$ cat src/rtl/snake_pkg.sv
// Shared definitions for the snake game control plane.
//   - direction codes (DIR_UP/DOWN/LEFT/RIGHT)
//   - game state encoding (ST_IDLE/RUN/PAUSE/OVER)
//   - opposite(): the direction a snake may never reverse into
package snake_pkg;

  localparam logic [1:0] DIR_UP    = 2'b00;
  localparam logic [1:0] DIR_DOWN  = 2'b01;
  localparam logic [1:0] DIR_LEFT  = 2'b10;
  localparam logic [1:0] DIR_RIGHT = 2'b11;

  typedef enum logic [1:0] {
    ST_IDLE  = 2'b00,
    ST_RUN   = 2'b01,
    ST_PAUSE = 2'b10,
    ST_OVER  = 2'b11
  } state_t;

  // Up/down and left/right differ only in bit 0.
  function automatic logic [1:0] opposite(input logic [1:0] dir);
    return dir ^ 2'b01;
  endfunction

endpackage

$ cat src/rtl/dir_fifo.sv
// Synchronous circular FIFO of 2-bit direction entries.
// Ports:
//   clk, reset_n      clock, asynchronous active-low reset
//   push, wr_dir      write wr_dir at the tail (accepted when not full, or
//                     when a pop happens in the same cycle)
//   pop               remove the head entry (ignored when empty)
//   flush             synchronous clear, overrides push/pop
//   head, tail        oldest and newest entries (tail valid when count>0)
//   count             occupancy, 0..QDEPTH
import snake_pkg::*;

module dir_fifo #(
  parameter int QDEPTH = 2
) (
  input  logic                       clk,
  input  logic                       reset_n,
  input  logic                       push,
  input  logic                       pop,
  input  logic                       flush,
  input  logic [1:0]                 wr_dir,
  output logic [1:0]                 head,
  output logic [1:0]                 tail,
  output logic [$clog2(QDEPTH):0]    count
);

  localparam int PW = $clog2(QDEPTH);
  localparam int CW = PW + 1;

  logic [1:0]    mem_r [QDEPTH];
  logic [PW-1:0] rd_ptr_r;
  logic [PW-1:0] wr_ptr_r;
  logic [CW-1:0] count_r;
  logic          do_push_s;
  logic          do_pop_s;

  // Qualify push/pop against occupancy; a full FIFO takes a push only with a pop.
  always_comb begin
    do_pop_s  = pop && (count_r != CW'(0));
    do_push_s = push && ((count_r < CW'(QDEPTH)) || do_pop_s);
  end

  // Storage, pointers and occupancy; pointers wrap naturally (power-of-two depth).
  always_ff @(posedge clk or negedge reset_n) begin
    if (!reset_n) begin
      rd_ptr_r <= PW'(0);
      wr_ptr_r <= PW'(0);
      count_r  <= CW'(0);
      for (int i = 0; i < QDEPTH; i++) begin
        mem_r[i] <= 2'b00;
      end
    end else if (flush) begin
      rd_ptr_r <= PW'(0);
      wr_ptr_r <= PW'(0);
      count_r  <= CW'(0);
    end else begin
      if (do_push_s) begin
        mem_r[wr_ptr_r] <= wr_dir;
        wr_ptr_r        <= wr_ptr_r + PW'(1);
      end
      if (do_pop_s) begin
        rd_ptr_r <= rd_ptr_r + PW'(1);
      end
      case ({do_push_s, do_pop_s})
        2'b10:   count_r <= count_r + CW'(1);
        2'b01:   count_r <= count_r - CW'(1);
        default: count_r <= count_r;
      endcase
    end
  end

  assign head  = mem_r[rd_ptr_r];
  assign tail  = mem_r[wr_ptr_r - PW'(1)];
  assign count = count_r;

endmodule

$ cat src/rtl/snake_input_scheduler.sv
// Control-plane scheduler between the keyboard/button decoders and the game
// core. Merges event pulses, runs the IDLE/RUN/PAUSE/OVER state machine and
// queues filtered direction commands so that one is applied per game tick.
// Ports:
//   kb_*/btn_*        event pulses and direction codes from the two front-ends
//   game_tick         snake moves one cell (pops a queued direction in RUN)
//   game_over         collision pulse
//   cur_dir           direction applied at the current move
//   dir_changed       pulse, cur_dir updated from the queue
//   dir_dropped       pulse, a direction event was discarded
//   game_state, run   current state, run = (state == RUN)
//   game_reset        pulse, game core reinitialises
//   q_count           direction queue occupancy
// All outputs are registered.
import snake_pkg::*;

module snake_input_scheduler #(
  parameter int QDEPTH = 2
) (
  input  logic                     clk,
  input  logic                     reset_n,
  input  logic [1:0]               kb_dir,
  input  logic                     kb_dir_valid,
  input  logic                     kb_start_pause,
  input  logic                     kb_reset,
  input  logic [1:0]               btn_dir,
  input  logic                     btn_dir_valid,
  input  logic                     btn_start_pause,
  input  logic                     btn_reset,
  input  logic                     game_tick,
  input  logic                     game_over,
  output logic [1:0]               cur_dir,
  output logic                     dir_changed,
  output logic                     dir_dropped,
  output logic [1:0]               game_state,
  output logic                     run,
  output logic                     game_reset,
  output logic [$clog2(QDEPTH):0]  q_count
);

  localparam int CW = $clog2(QDEPTH) + 1;

  state_t        state_r,       state_nxt_s;
  logic [1:0]    cur_dir_r,     cur_dir_nxt_s;
  logic          changed_r,     changed_nxt_s;
  logic          dropped_r,     dropped_nxt_s;
  logic          greset_r,      greset_nxt_s;
  logic          run_r,         run_nxt_s;

  logic          sp_s, rst_ev_s, dir_v_s, dual_s, accept_s, full_s, nonempty_s;
  logic [1:0]    dir_s, ref_s;
  logic          push_s, pop_s, flush_s;
  logic [1:0]    head_s, tail_s;
  logic [CW-1:0] count_s;

  dir_fifo #(.QDEPTH(QDEPTH)) u_fifo (
    .clk     (clk),
    .reset_n (reset_n),
    .push    (push_s),
    .pop     (pop_s),
    .flush   (flush_s),
    .wr_dir  (dir_s),
    .head    (head_s),
    .tail    (tail_s),
    .count   (count_s)
  );

  // Source merge and direction filter (reference is the pre-pop tail).
  always_comb begin
    sp_s       = kb_start_pause | btn_start_pause;
    rst_ev_s   = kb_reset | btn_reset;
    dir_v_s    = kb_dir_valid | btn_dir_valid;
    dual_s     = kb_dir_valid & btn_dir_valid;
    dir_s      = kb_dir_valid ? kb_dir : btn_dir;
    nonempty_s = (count_s != CW'(0));
    full_s     = (count_s == CW'(QDEPTH));
    ref_s      = nonempty_s ? tail_s : cur_dir_r;
    accept_s   = dir_v_s && (dir_s != ref_s) && (dir_s != opposite(ref_s));
  end

  // State register and registered outputs.
  always_ff @(posedge clk or negedge reset_n) begin
    if (!reset_n) begin
      state_r   <= ST_IDLE;
      cur_dir_r <= DIR_RIGHT;
      changed_r <= 1'b0;
      dropped_r <= 1'b0;
      greset_r  <= 1'b0;
      run_r     <= 1'b0;
    end else begin
      state_r   <= state_nxt_s;
      cur_dir_r <= cur_dir_nxt_s;
      changed_r <= changed_nxt_s;
      dropped_r <= dropped_nxt_s;
      greset_r  <= greset_nxt_s;
      run_r     <= run_nxt_s;
    end
  end

  // Next state, queue control and next outputs; priority reset > game_over > start_pause > dir/tick.
  always_comb begin
    state_nxt_s   = state_r;
    cur_dir_nxt_s = cur_dir_r;
    changed_nxt_s = 1'b0;
    dropped_nxt_s = 1'b0;
    greset_nxt_s  = 1'b0;
    push_s        = 1'b0;
    pop_s         = 1'b0;
    flush_s       = 1'b0;
    if (rst_ev_s) begin
      state_nxt_s   = ST_IDLE;
      flush_s       = 1'b1;
      cur_dir_nxt_s = DIR_RIGHT;
      greset_nxt_s  = 1'b1;
    end else begin
      case (state_r)
        ST_IDLE: begin
          if (sp_s) begin
            state_nxt_s  = ST_RUN;
            greset_nxt_s = 1'b1;
          end else begin
            state_nxt_s = ST_IDLE;
          end
        end
        ST_RUN: begin
          if (game_over) begin
            state_nxt_s = ST_OVER;
            flush_s     = 1'b1;
          end else if (sp_s) begin
            state_nxt_s = ST_PAUSE;
          end else begin
            if (game_tick && nonempty_s) begin
              pop_s         = 1'b1;
              cur_dir_nxt_s = head_s;
              changed_nxt_s = 1'b1;
            end else begin
              pop_s = 1'b0;
            end
            if (accept_s) begin
              if (!full_s || pop_s) begin
                push_s = 1'b1;
              end else begin
                dropped_nxt_s = 1'b1;
              end
            end else begin
              push_s = 1'b0;
            end
            if (dual_s) begin
              dropped_nxt_s = 1'b1;
            end else begin
              dropped_nxt_s = dropped_nxt_s;
            end
          end
        end
        ST_PAUSE: begin
          if (sp_s) begin
            state_nxt_s = ST_RUN;
          end else begin
            if (accept_s) begin
              if (!full_s) begin
                push_s = 1'b1;
              end else begin
                dropped_nxt_s = 1'b1;
              end
            end else begin
              push_s = 1'b0;
            end
            if (dual_s) begin
              dropped_nxt_s = 1'b1;
            end else begin
              dropped_nxt_s = dropped_nxt_s;
            end
          end
        end
        ST_OVER: begin
          if (sp_s) begin
            state_nxt_s = ST_IDLE;
          end else begin
            state_nxt_s = ST_OVER;
          end
        end
        default: begin
          state_nxt_s = ST_IDLE;
          flush_s     = 1'b1;
        end
      endcase
    end
    run_nxt_s = (state_nxt_s == ST_RUN);
  end

  assign cur_dir     = cur_dir_r;
  assign dir_changed = changed_r;
  assign dir_dropped = dropped_r;
  assign game_state  = state_r;
  assign run         = run_r;
  assign game_reset  = greset_r;
  assign q_count     = count_s;

endmodule

$ cat config.mk
export PLATFORM = ihp-sg13g2
export DESIGN_NAME = snake_input_scheduler
export DESIGN_NICKNAME = d
export VERILOG_FILES = /design/src/rtl/snake_pkg.sv /design/src/rtl/dir_fifo.sv /design/src/rtl/snake_input_scheduler.sv
export SDC_FILE = /design/constraint.sdc
export NUM_CORES = 1
export LEC_CHECK = 0
export ABC_AREA = 1
export BUFFER_PORTS_ARGS = -buffer_cell sg13g2_buf_2
export CORE_AREA = 18 18 81 84
export CTS_BUF_LIST = sg13g2_buf_8
export CTS_CLUSTER_SIZE = 8
export DETAILED_ROUTE_END_ITERATION = 12
export DIE_AREA = 0 0 99 102
export PLACE_DENSITY = 0.68
export SYNTH_ARGS = -nofsm -noshare
export SYNTH_HDL_FRONTEND = slang
export SYNTH_SLANG_ARGS = --single-unit
$ cat constraint.sdc
create_clock -name clk -period 1.1 [get_ports clk]
set_input_delay 0.22 -clock clk [delete_from_list [all_inputs] [get_ports clk]]
set_output_delay 0.22 -clock clk [all_outputs]
set_load 0.05 [all_outputs]
======== Yosys cells after proc, flatten, opt, wreduce, memory -nomap -nowiden ========
Cells that the tools add are included.
word-level totals
  bits in registers ....................... 16
  bits in latches ......................... 0
  bits in writable memories ............... 0
  bits in read-only memories .............. 0
  memories ................................ 0
cells by class
  add/subtract/negate cells ............... 5
  multipliers ............................. 0
  divide/modulo/power cells ............... 0
  order comparisons ....................... 5
  eq/ne operators ......................... 11
  shifts and indexed selects .............. 0
  multiplexer cells ....................... 68
  bitwise operators ....................... 9
  reduce and logical (&&, ||, !) cells .... 18
operators with widths
  cell                                                        number
  two-way mux 1 bit                                           42
  two-way mux 2 bit                                           20
  nonzero test 2 bit                                          5
  == test 2 bit, second input constant                        4
  case mux 2 bit (4 select lines)                             1
  == test 2 x 1 -> 1 bit, second input constant               3
  greater-or-equal comparator 2 bit, second input constant    3
  logical AND 1 bit                                           6
  inverter 1 -> 2 bit                                         3
  bitwise mux 4 bit                                           1
  != test 2 x 1 -> 1 bit, second input constant               2
  != test 2 bit                                               2
  case mux 1 bit (2 select lines)                             2
  case mux 2 bit (2 select lines)                             1
  AND reduction 4 bit                                         1
  bitwise OR 1 bit                                            3
  nonzero test 3 bit                                          1
  adder 1 bit, second input constant                          2
  adder 2 x 1 -> 2 bit, second input constant                 1
  demux 2 bit (select 1 bit)                                  1
  logical NOT 2 bit                                           1
  logical OR 1 bit                                            2
  less-than comparator 2 x 1 -> 1 bit, second input constant  1
  less-than comparator 2 bit, second input constant           1
  6 further kinds                                             7

======== Logic depth before layout (Yosys ltp) ========
Gate-level depths: netlist (run 1).
  depth after elaboration ................. 18
  gate-level depth with buffers ........... 13

======== By module ========
From an unflattened synthesis (run 1), not the netlist that was laid out.
second synthesis, totals
  cells, all modules ...................... 121
  area, all modules ....................... 1660.1 um^2
modules (own cells, without submodules)
  module                 instances  cells an instance  area each (um^2)  seq. area each (um^2)
  snake_input_scheduler  1          67                 881.8             391.9
  dir_fifo               1          54                 778.4             391.9

======== Worst setup path before layout (run 1) ========
OpenSTA, ideal clock, no wires.
  kind .................................... reg2reg
  from .................................... register state_r[0] (netlist: game_state[0])
  to ...................................... register u_fifo.mem_r[0] in the netlist's numbering
  arrival ................................. 1.195 ns
  path slack .............................. -0.217 ns
  cell stages (with the launch flop) ...... 10
  buffers on the path ..................... 0
  period minus slack after synthesis ...... 1.317 ns
  cells stage by stage .................... dfrbpq_1 -> inv_4 -> nor2_2 -> nand3_1 -> nor3_2 -> nor2_2 -> nor2_2 -> nand2_2 -> nor2_2 -> mux2_1
between the ends
  cells in the longest elaborated chain, start to end .. 7
  elaborated cells on any way between the ends .. 13
  classes of those cells .................. 2 x eq/ne; 6 x mux; 1 x bitwise; 4 x reduce/logical
RTL lines
  what                                      RTL line                      source
  start, declared                           snake_input_scheduler.sv:43   state_t state_r, state_nxt_s;
  start signal, assigned                    snake_input_scheduler.sv:91   state_r <= state_nxt_s;
  == test 2 x 1 -> 1 bit                    snake_input_scheduler.sv:116  case (state_r)
  two-way mux 1 bit                         snake_input_scheduler.sv:116
  two-way mux 1 bit                         snake_input_scheduler.sv:110  if (rst_ev_s) begin
  logical AND 1 bit                         dir_fifo.sv:38                do_pop_s = pop && (count_r != CW'(0));
  logical OR 1 bit                          dir_fifo.sv:39                do_push_s = push && ((count_r < CW'(QDEPTH)) || do_pop_s);
  logical AND 1 bit                         dir_fifo.sv:39
  AND reduction 2 bit (no source line) (*)  -
  end signal, assigned by index             dir_fifo.sv:57                mem_r[wr_ptr_r] <= wr_dir;
  end, declared                             dir_fifo.sv:29                logic [1:0] mem_r [QDEPTH];
Every way passes the cells marked *; elsewhere a longest branch is shown, timed or not.
A chain may end at the register's enable or synchronous reset.

======== Worst setup path in the final report (run 1) ========
  from .................................... register state_r[0] (netlist: game_state[0])
  to ...................................... register u_fifo.count_r[0] (netlist: u_fifo.count[0])
between the ends
  cells in the longest elaborated chain, start to end .. 9
  elaborated cells on any way between the ends .. 16
  classes of those cells .................. 4 x eq/ne; 8 x mux; 4 x reduce/logical
RTL lines
  what                                                     RTL line                      source
  == test 2 x 1 -> 1 bit                                   snake_input_scheduler.sv:116
  two-way mux 1 bit                                        snake_input_scheduler.sv:116
  two-way mux 1 bit                                        snake_input_scheduler.sv:110
  logical AND 1 bit                                        dir_fifo.sv:38
  logical OR 1 bit                                         dir_fifo.sv:39
  logical AND 1 bit                                        dir_fifo.sv:39
  == test 2 x 1 -> 1 bit or == test 2 bit (tied branches)  dir_fifo.sv:63                case ({do_push_s, do_pop_s})
  case mux 2 bit (2 select lines)                          dir_fifo.sv:63
  two-way mux 2 bit                                        dir_fifo.sv:51                end else if (flush) begin
  end signal, assigned                                     dir_fifo.sv:64                2'b10: count_r <= count_r + CW'(1);
  end signal, assigned                                     dir_fifo.sv:65                2'b01: count_r <= count_r - CW'(1);
  end signal, assigned                                     dir_fifo.sv:66                default: count_r <= count_r;
  end, declared                                            dir_fifo.sv:32                logic [CW-1:0] count_r;
Parallel ways exist; a longest one is shown, timed or not.

==> results.md, run 1 <==
* Switch share at 16.3%
* Ratio of final minimum period to clock period at 110%
* Pre-CTS setup slack at -139 ps
* Post-route cell area at 0.00231 mm2
* Core ar. at 0.00401 mm2
* Cell mode on critical path: nand2_2
* Largest net degree at the start of global routing at 8
* Tightest Hold Check Type: reg -> reg
* Reg power frac at 56.6%
* Pins Over Slew Limit at 0
* Die area at 0.0101 mm2
* Synthesized cell area at 0.00164 mm2
* First-pass GRT wire length at 5380 um
* Setup TNS at -521 ps
* FF/Latch Area at 793 um2
* Synth top area cells: dfrbpq_1 48%, nand2_1 12%, nor2_1 5.3%
* Hold WS at 288 ps
* Synth top area share at 47.9%
* DRT Pass-1 Iters at 4
* Count leader, synth: nand2_1
* Post-DP Area at 0.00205 mm2
* Grt total ovfl at 0
* Vias/cell at 5.01
* DRT Metal2 WL at 2000 um
* MaxCap Viol Count at 0
* H-tree Lvls at 2
* Dpl cells at 164
* Row count at 17
* Finished Layout Cells at 181
* ANT nets after route at 0
* Clock buffer depth at 2
* Post-CTS Hold Buffers at 0
* Worst setup margin at -111 ps
* DR DRC count at 0
* Post-Syn Area per Cell at 14.2 um2
* Post-Syn Nets at 129
* PortBufs at 23
* Pins over their fanout limit at 0
* Status: finished with violations
* Pwr/cell area at 614 mW/mm2
* WS Path Type: reg -> reg
* DRT Wirelength at 3340 um
* Yosys cell types at 20
* Initial antenna violation count at 0
* Int Pwr at 1.19 mW
* Worst Path Arrival at 1230 ps
* DR iter-0 viols at 72
* Maximum fanout along the worst path at 4
* CP cell instances: inv_4 > nor2_2 > nand3_1 > buf_2 > nand2_2 > nand2_2 > nor2_2 > nand2_2 > xnor2_1 > nand2b_1 > nand2_1
* CP endpoint kind: flop
* P_sw at 232 uW
* Starting Density at 40.8%
* Clk Tree Root Cell: buf_8
* Filler instances at 233
* Crit-path max cell delay at 190 ps
* Peak Freq at 826 MHz
* # diodes at 0
* Layout net count at 195
* #FFs+latches synth at 16
* Core Util, Final at 57.6%
* TAP cells at 0
* Sequential area share after synthesis at 47.9%
* DR WL Metal3 at 1280 um
* GRT Util Overall at 4.90%
* Power, Total at 1.42 mW
* Clock Skew at 1.73 ps
* Share of cells above drive strength 1 at 34.3%
* Primary FF master, synth: dfrbpq_1
* Die W at 99 um
* WP buf/inv at 2
* Failing checks: negative setup slack
* Setup repair after global routing missed its margin: yes
* RD Place Congestion at 0.491
* Clock buffer count from CTS at 5
* Setup violators final at 7
* Hpwl dp at 2590 um
* Reg clk slew, reported paths at 20 ps
* Final hold viol count at 0
* Clock latency at the later pin of the worst-skew pair at 140 ps
* Clock period minus final worst setup slack at 1210 ps
* Clock power frac at 35.5%
* Synth cell count leaders: 27 x nand2_1, 16 x dfrbpq_1, 12 x inv_1, 12 x nor2_1, 9 x nand3_1
* Worst VDD drop at 0.00424 V
* Clock sink count at 16
* Area leader, netlist: dfrbpq_1
* YS warnings at 1
* DR WL Metal4 at 55 um
* Leak pwr at 119 nW
* Cell class contributing the biggest share of worst-path delay: simple AND/OR/NAND/NOR gates
* Vias in the first global route at 902
* Wirelength per Cell at 18.4 um
* I/O Pins at 24
* CP required at 1120 ps
* Vias at 907
* Critical Path Start Type: flop
* Gate power share at 7.8%
* Mapped Cells at 115
* Crit-path slowest cell: dfrbpq_2
* Max_slew headroom at 93.5%
* Area occupied by multi-input gates at 798 um2
* Area delta synth->final at 41.0%
* Chip height at 102 um
* Worst slew pin tran at 162 ps
* CTS tree: built
==> power groups by stage <==
stage / registers [mW] / clock network, mW / logic [mW]
2_1_floorplan: 0.821 / 0 / 0.0391
3_3_place_gp: 0.808 / 0 / 0.101
3_5_place_dp: 0.808 / 0 / 0.103
4_1_cts: 0.802 / 0.514 / 0.105
5_1_grt: 0.803 / 0.543 / 0.123
6_report: 0.802 / 0.503 / 0.111
==> timing repair <==
| action | in CTS | in global routing |
|---|---|---|
| pin swaps | 4 | 13 |
| setup buffers | 1 | 9 |
| gates resized for setup | 5 | 13 |
| hold endpoints to repair | 0 | 0 |
| setup endpoints to repair | 6 | 10 |
==> layer usage <==
layer	GRT usage (%)	share of wire, %	vias to the layer above
Metal1	-	-	508
Metal2	13.2	60	389
Metal3	7.02	38	10
Metal4	0	1.6	0
Metal5	0	0	-
==> worst paths after layout <==
kind | from | end | slack [ps] | cells after the start
worst max-delay path | game_state[0] | u_fifo.count[0] | -110 | 11
worst min-delay path | cur_dir[1] | cur_dir[1] | 290 | 2
worst max register to register | game_state[0] | u_fifo.count[0] | -110 | 11
worst min register to register | cur_dir[1] | cur_dir[1] | 290 | 2
max in group asynchronous | reset_n | u_fifo.wr_ptr_r | 580 | 2
min in group asynchronous | reset_n | u_fifo.mem_r[0] | 300 | 1
==> registers in the layout, summed over array words and instances, names as in the netlist <==
register         flops
u_fifo.mem_r         4
cur_dir              2
game_state           2
u_fifo.count         2
dir_changed          1
dir_dropped          1
game_reset           1
run                  1
u_fifo.rd_ptr_r      1
u_fifo.wr_ptr_r      1
==> layout by cell type (no fill, tap or decap), types with 6 or more instances in the layout <==
cell / Yosys / layout
dfrbpq_1: 16 / 11
buf_2: 0 / 27
nand2_1: 27 / 19
nand3_1: 9 / 9
inv_1: 12 / 11
nor2_1: 12 / 11
a21oi_1: 6 / 6
buf_1: 0 / 31
nand2_2: 1 / 9
nor2_2: 6 / 7
==> layout make-up <==
type                            count  share of cell area [%]
Sequential cell                    16                    34.4
Clock buffer                        5                    5.11
Timing Repair Buffer               59                    21.0
Multi-Input combinational cell     84                    34.6
Inverter                           15                    4.48
Clock inverter                      2                   0.472
==> cells by family after synthesis <==
| logic type | share of synthesized area (%) |
|---|---|
| DFF | 47.9 |
| muxes | 3.33 |
| xor gates and xnor gates | 2.66 |
| AOI/OAI and AO/OA | 6.87 |
| and+or+nand+nor | 33.5 |
| buffers and inverters | 5.76 |
==> worst register-to-register path, stage by stage, from the launching register on <==
cell and delay [ps]:
dfrbpq_2 190, inv_4 30, nor2_2 50, nand3_1 140, buf_2 130, nand2_2 50, nand2_2 50, nor2_2 80
nand2_2 100, xnor2_1 130, nand2b_1 100, nand2_1 40
Power figures use the tool's default switching activity.
==> inputs of run 2 (changes only) <==
--- a/config.mk
+++ b/config.mk
@@ -12,7 +12,8 @@
 export CTS_CLUSTER_SIZE = 8
 export DETAILED_ROUTE_END_ITERATION = 12
 export DIE_AREA = 0 0 99 102
-export PLACE_DENSITY = 0.68
+export PLACE_DENSITY = 0.69
 export SYNTH_ARGS = -nofsm -noshare
 export SYNTH_HDL_FRONTEND = slang
+export SYNTH_HIERARCHICAL = 1
 export SYNTH_SLANG_ARGS = --single-unit
==> run 2 against run 1 <==
The run still ends with negative setup slack unresolved. Register-to-register slack got worse by 170 ps. Global-route usage rose by 0.84 points. Synthesized area rose by 0.44%. Worst hold slack got worse by 23 ps. Sequential cell count did not move. Critical path depth rose by 2. Sequential power rose by 0.6%. Highest routed layer unchanged.
==> results.md, run 2 <==
* Post-CTS Hold Buffers at 0 (unchanged)
* GRT Util Overall at 5.75% (+0.84 points)
* Synthesized cell area at 0.00164 mm2 (+0.44%)
* Clock buffer depth at 2 (unchanged)
* Hpwl dp at 2700 um (+4.3%)
* Starting Density at 41.0% (+0.18 points)
* Largest net degree at the start of global routing at 9 (+1)
* Status: finished with violations
* Leak pwr at 108 nW (-9.3%)
* CP required at 1100 ps (-20 ps)
* Ratio of final minimum period to clock period at 126% (+16 points)
* Clock latency at the later pin of the worst-skew pair at 140 ps (about the same)
* Pre-CTS setup slack at -352 ps (-213 ps)
* Die W at 99 um (unchanged)
* Final hold viol count at 0 (unchanged)
* R2r setup slk at -280 ps (-170 ps)
* Dpl cells at 186 (+13%)
* Post-DP Area at 0.00223 mm2 (+8.6%)
* DR DRC count at 0 (unchanged)
* Setup repair after global routing missed its margin: yes
* Clock period minus final worst setup slack at 1380 ps (+172 ps)
* First-pass GRT wire length at 6240 um (+16%)
* Post-Syn Area per Cell at 13.8 um2 (-2.9%)
* Max FFs per register at 4 (unchanged)
* Layout net count at 222 (+14%)
* I/O Pins at 24 (unchanged)
* Clk Tree Root Cell: buf_8
* Post-Syn Nets at 133 (+3.1%)
* DRT Wirelength at 3770 um (+13%)
* DRT Pass-1 Iters at 4 (unchanged)
* Core ar. at 0.00401 mm2 (unchanged)
* MaxCap Viol Count at 0 (unchanged)
* Mapped Cells at 119 (+3.5%)
* Pins Over Slew Limit at 0 (unchanged)
* Critical Path Start Type: flop
* Max_slew headroom at 92.3% (-1.2 points)
* Pins over their fanout limit at 0 (unchanged)
* WS Path Type: reg -> reg
* CTS tree: built
* Worst setup margin at -284 ps (-172 ps)
* Finished Layout Cells at 208 (+15%)
* Tightest Hold Check Type: in -> async
* TAP cells at 0 (unchanged)
* Area delta synth->final at 56.3%
* Setup violators final at 10 (+3)
* Wirelength per Cell at 18.1 um (-1.7%)
* YS warnings at 4 (+3)
* DR iter-0 viols at 62 (-14%)
* Commonest non-fill, non-tap cell in the layout: buf_1
* Initial antenna violation count at 0 (unchanged)
* Peak Freq at 723 MHz (-12%)
* Row count at 17 (unchanged)
* Maximum fanout along the worst path at 5 (+1)
* Vias at 1,041 (+15%)
* # diodes at 0 (unchanged)
* PortBufs at 23 (unchanged)
* Reg clk slew, reported paths at 30 ps (about the same)
* Setup TNS at -1750 ps (-1230 ps)
* Die area at 0.0101 mm2 (unchanged)
* CP endpoint kind: flop
* Post-route cell area at 0.00257 mm2 (+11%)
* Worst slew pin tran at 192 ps (+30.5 ps)
* Commonest non-fill, non-tap cells in the layout: 53 x buf_1, 24 x buf_2, 21 x nand2_1
* ANT nets after route at 0 (unchanged)
* Worst VDD drop at 0.00518 V (+22%)
* Worst Path Arrival at 1390 ps (+160 ps)
* Vias/cell at 5.00 (-0.12%)
* Vias in the first global route at 1,058 (+17%)
* Failing checks: negative setup slack
* RD Place Congestion at 0.473 (-3.5%)
* Grt total ovfl at 0 (unchanged)
* Clock buffer count from CTS at 5 (unchanged)
* Share of cells above drive strength 1 at 33.2% (-1.1 points)
* Chip height at 102 um (unchanged)
* Clock Skew at 3.37 ps (+1.64 ps)
* H-tree Lvls at 2 (unchanged)
* Pwr/cell area at 568 mW/mm2 (-7.4%)
* Most flop-heavy register: u_fifo/mem_r
* Clock sink count at 16 (unchanged)
## run 2: cell count changes in the layout (fill, tap and decap cells not counted), sizes merged, moves of 2 or more
cell / previous run / this run
o21ai: 5 / 11
nand4: 0 / 4
nor2: 18 / 12
inv: 17 / 21
buf: 64 / 87
nor3: 4 / 0
nand3: 9 / 5
a21oi: 6 / 8
mux2: 3 / 1
nand2: 28 / 30
## run 2: metrics by stage
| step | power, mW | hold slack [ps] | util (%) |
|---|---|---|---|
| floorplan | 0.882 | 267 | - |
| global placement | 0.942 | 280 | 55.5 |
| detailed placement | 0.946 | 288 | 55.5 |
| CTS | 1.47 | 261 | 62.9 |
| global route | 1.52 | 262 | 64.1 |
| finish | 1.46 | 265 | 64.1 |
## run 2: path summary, 6_finish.rpt
kind,startpoint,endpoint,cells past startpoint
worst max-delay path,u_fifo/mem_r[1],u_fifo/mem_r[3],13
worst min-delay path,reset_n,cur_dir[0],1
worst max register to register,u_fifo/mem_r[1],u_fifo/mem_r[3],13
worst min register to register,u_fifo/mem_r[0],u_fifo/mem_r[0],2
max in group asynchronous,reset_n,u_fifo/rd_ptr_r,2
min in group clk,u_fifo/mem_r[0],u_fifo/mem_r[0],2
## run 2: cell type report
| cell class | instances | area [um2] |
|---|---|---|
| clock buffers | 5 | 118 |
| clock inverters | 2 | 10.9 |
| multi-input cells | 84 | 806 |
| inverters | 19 | 131 |
| repair buffers | 82 | 711 |
| fillers | 210 | 1440 |
| flip-flops and latches | 16 | 793 |
## run 2: worst max-delay path, stage by stage, from the launching register on
cell	delay, ps
dfrbpq_2	180
inv_2	30
o21ai_1	110
nand2_2	80
nand2_2	40
nand2_2	40
nand2_2	40
nand2_2	50
nor4_2	190
inv_4	50
a21oi_2	80
nand3b_1	120
buf_4	120
o21ai_1	100
## run 2: power by group
group / total (mW) / switching [mW] / internal [mW]
clock network: 0.505 / 0.165 / 0.339
logic: 0.148 / 0.0818 / 0.0665
registers: 0.807 / 0.00526 / 0.802
## run 2: layer usage
| metal | wire [um] | up-vias | global-route usage [%] | part of all wire, % |
|---|---|---|---|---|
| Metal5 | 0 | - | 0 | 0 |
| Metal3 | 1410 | 24 | 7.80 | 37 |
| Metal4 | 189 | 0 | 0.141 | 5.0 |
| Metal2 | 2170 | 439 | 15.9 | 58 |
| Metal1 | - | 578 | - | - |
## run 2: repair_timing
action,CTS,global route
gates resized for setup,5,13
endpoints found under the hold margin,0,0
endpoints found under the setup margin,8,13
setup buffers,17,9
pin swaps,5,9
==> inputs of run 3 (changes only) <==
--- a/config.mk
+++ b/config.mk
@@ -7,12 +7,15 @@
 export LEC_CHECK = 0
 export ABC_AREA = 1
 export BUFFER_PORTS_ARGS = -buffer_cell sg13g2_buf_2
-export CORE_AREA = 18 18 81 84
+export CELL_PAD_IN_SITES_DETAIL_PLACEMENT = 1
+export CELL_PAD_IN_SITES_GLOBAL_PLACEMENT = 1
+export CORE_MARGIN = 20
+export CORE_UTILIZATION = 38
 export CTS_BUF_LIST = sg13g2_buf_8
 export CTS_CLUSTER_SIZE = 8
 export DETAILED_ROUTE_END_ITERATION = 12
-export DIE_AREA = 0 0 99 102
-export PLACE_DENSITY = 0.69
+export HOLD_SLACK_MARGIN = 0.02
+export PLACE_DENSITY_LB_ADDON = 0.1
 export SYNTH_ARGS = -nofsm -noshare
 export SYNTH_HDL_FRONTEND = slang
 export SYNTH_HIERARCHICAL = 1
==> run 3 against run 2 <==
The flow still finishes with violations (negative setup slack). Combinational power rose by 9%. Cell area is 1.8% higher. Sequential cell count unchanged. Largest cell class unchanged.
==> results.md, run 3 (synthesized netlist as in run 2, its figures left out) <==
* Status: finished with violations
* Failing checks: negative setup slack
* R2r setup slk at -390 ps (-110 ps)
* Die W at 106 um (+6.8%)
* Setup TNS at -2960 ps (-1210 ps)
* Clock power frac at 35.4% (+0.8 points)
* H-tree Lvls at 2 (unchanged)
* Switch share at 19.4% (+2.1 points)
* I/O Pins at 24 (unchanged)
* Post-route cell area at 0.00262 mm2 (+1.8%)
* Pre-CTS setup slack at -416 ps (-64.8 ps)
* Reg power frac at 53.8% (-1.5 points)
* Starting Density at 41.6% (+0.64 points)
* Core ar. at 0.00395 mm2 (-1.5%)
* First-pass GRT wire length at 7860 um (+26%)
* Tightest Hold Check Type: in -> async
* Core Util, Final at 66.3% (+2.2 points)
* Hold WS at 264 ps (-1.03 ps)
* WP buf/inv at 3 (unchanged)
* Vias in the first global route at 1,195 (+13%)
* Max FFs per register at 4 (unchanged)
* Wirelength per Cell at 26.6 um (+47%)
* CTS tree: built
* Vias/cell at 5.56 (+11%)
* Area delta synth->final at 59.2%
* ANT nets after route at 0 (unchanged)
* Worst VDD drop at 0.00508 V (-2.1%)
* Share of cells above drive strength 1 at 34.3% (+1.1 points)
* Commonest non-fill, non-tap cells in the layout: 55 x buf_1, 27 x buf_2, 20 x nand2_1
* DRT Pass-1 Iters at 4 (unchanged)
* Row count at 16 (-1)
* Vias at 1,184 (+14%)
* Post-CTS Hold Buffers at 0 (unchanged)
* Power, Total at 1.50 mW (+2.9%)
* # diodes at 0 (unchanged)
* CP cell instances: nor2_1 > nand2_1 > nand2_2 > nand2_2 > nand2_2 > nand2_2 > nor4_2 > inv_4 > a21oi_2 > nand3b_1 > buf_2 > buf_2 > o21ai_1
* Commonest non-fill, non-tap cell in the layout: buf_1
* Clock period minus final worst setup slack at 1490 ps (+107 ps)
* Clock buffer count from CTS at 5 (unchanged)
* Pwr/cell area at 574 mW/mm2 (+1.0%)
* Peak Freq at 671 MHz (-7.2%)
* Die area at 0.0112 mm2 (+11%)
* Clk Tree Root Cell: buf_8
* Worst slew pin tran at 224 ps (+31.4 ps)
* Gate power share at 10.7% (+0.5 points)
* TAP cells at 0 (unchanged)
* Worst setup margin at -390 ps (-107 ps)
* Layout net count at 226 (+1.8%)
* Filler instances at 299 (+42%)
* Crit-path max cell delay at 210 ps (+20 ps)
* Largest net degree at the start of global routing at 9 (unchanged)
* FF/Latch Area at 791 um2 (-0.23%)
* Reg2reg start: u_fifo/count[0]
* CP endpoint kind: flop
* Chip height at 106 um (+3.7%)
* Critical Path Start Type: flop
* Leak pwr at 72.3 nW (-33%)
* Worst Path Arrival at 1500 ps (+110 ps)
* Setup violators final at 10 (unchanged)
* FF-to-FF End: u_fifo/wr_ptr_r
* PortBufs at 23 (unchanged)
* DR DRC count at 0 (unchanged)
* Clock sink count at 16 (unchanged)
* Dpl cells at 188 (+1.1%)
* Max_slew headroom at 91.1% (-1.3 points)
* Final hold viol count at 0 (unchanged)
* Reg clk slew, reported paths at 30 ps (about the same)
* Ratio of final minimum period to clock period at 135% (+9.7 points)
* DR iter-0 viols at 151 (+140%)
* Clock latency at the later pin of the worst-skew pair at 140 ps (about the same)
* Area occupied by multi-input gates at 813 um2 (+0.90%)
* Cell class contributing the biggest share of worst-path delay: simple AND/OR/NAND/NOR gates
* Cell mode on critical path: nand2_2
* Grt total ovfl at 0 (unchanged)
* GRT Util Overall at 6.69% (+0.94 points)
* Pins Over Slew Limit at 0 (unchanged)
* Most flop-heavy register: u_fifo/mem_r
* Maximum fanout along the worst path at 5 (unchanged)
* Clock buffer depth at 2 (unchanged)
* DRT Wirelength at 5670 um (+50%)
* Int Pwr at 1.21 mW (+0.26%)
* RD Place Congestion at 0.528 (+11%)
* Initial antenna violation count at 0 (unchanged)
* Crit-path slowest cell: dfrbpq_2
* Clock Skew at 5.94 ps (+2.57 ps)
* Post-DP Area at 0.00224 mm2 (+0.57%)
* Finished Layout Cells at 213 (+2.4%)
* Hpwl dp at 3660 um (+36%)
* Pins over their fanout limit at 0 (unchanged)
* CP required at 1110 ps (about the same)
* Setup repair after global routing missed its margin: yes
* WS Path Type: reg -> reg
* FF-to-FF path depth at 13 (unchanged)
* MaxCap Viol Count at 0 (unchanged)
* P_sw at 291 uW (+15%)
## run 3: cell type report
| cell class | count | share of cell area (%) |
|---|---|---|
| Clock buffer | 5 | 4.51 |
| Clock inverter | 3 | 0.624 |
| Inverter | 19 | 5.34 |
| Multi-Input combinational cell | 84 | 31.1 |
| Sequential cell | 16 | 30.2 |
| Timing Repair Buffer | 86 | 28.2 |
## run 3: how the worst max path moves through the flow
stage	startpoint	to	cells past startpoint
global route	kb_start_pause	u_fifo/wr_ptr_r	13
floorplan	kb_start_pause	u_fifo/mem_r[2]	9
global placement	kb_start_pause	u_fifo/mem_r[2]	10
CTS	u_fifo/mem_r[1]	u_fifo/wr_ptr_r	14
detailed placement	kb_start_pause	u_fifo/mem_r[3]	10
finish	u_fifo/count[0]	u_fifo/wr_ptr_r	13
## run 3: worst reg2reg max path, stage by stage, from the launching register on
cell	delay [ps]
dfrbpq_2	210
nor2_1	100
nand2_1	150
nand2_2	70
nand2_2	50
nand2_2	40
nand2_2	50
nor4_2	170
inv_4	50
a21oi_2	100
nand3b_1	140
buf_2	110
buf_2	70
o21ai_1	40
## run 3: metal layers
| metal | vias up | wire length (um) | GRT usage (%) |
|---|---|---|---|
| Metal4 | 0 | 283 | 0.576 |
| Metal3 | 48 | 2120 | 8.69 |
| Metal5 | - | 0 | 0 |
| Metal2 | 553 | 3270 | 18.9 |
| Metal1 | 583 | - | - |
## run 3: power groups by stage
stage	Combinational, mW	Clock (mW)	Sequential [mW]
floorplan	0.0499	0	0.832
global placement	0.130	0	0.812
detailed placement	0.138	0	0.813
CTS	0.145	0.533	0.807
global route	0.175	0.567	0.808
finish	0.161	0.532	0.808
## run 3: repair_timing
| item | in CTS | in global routing |
|---|---|---|
| pin swaps | 13 | 12 |
| setup endpoints to repair | 9 | 11 |
| setup buffers | 13 | 10 |
| gates resized for setup | 12 | 18 |
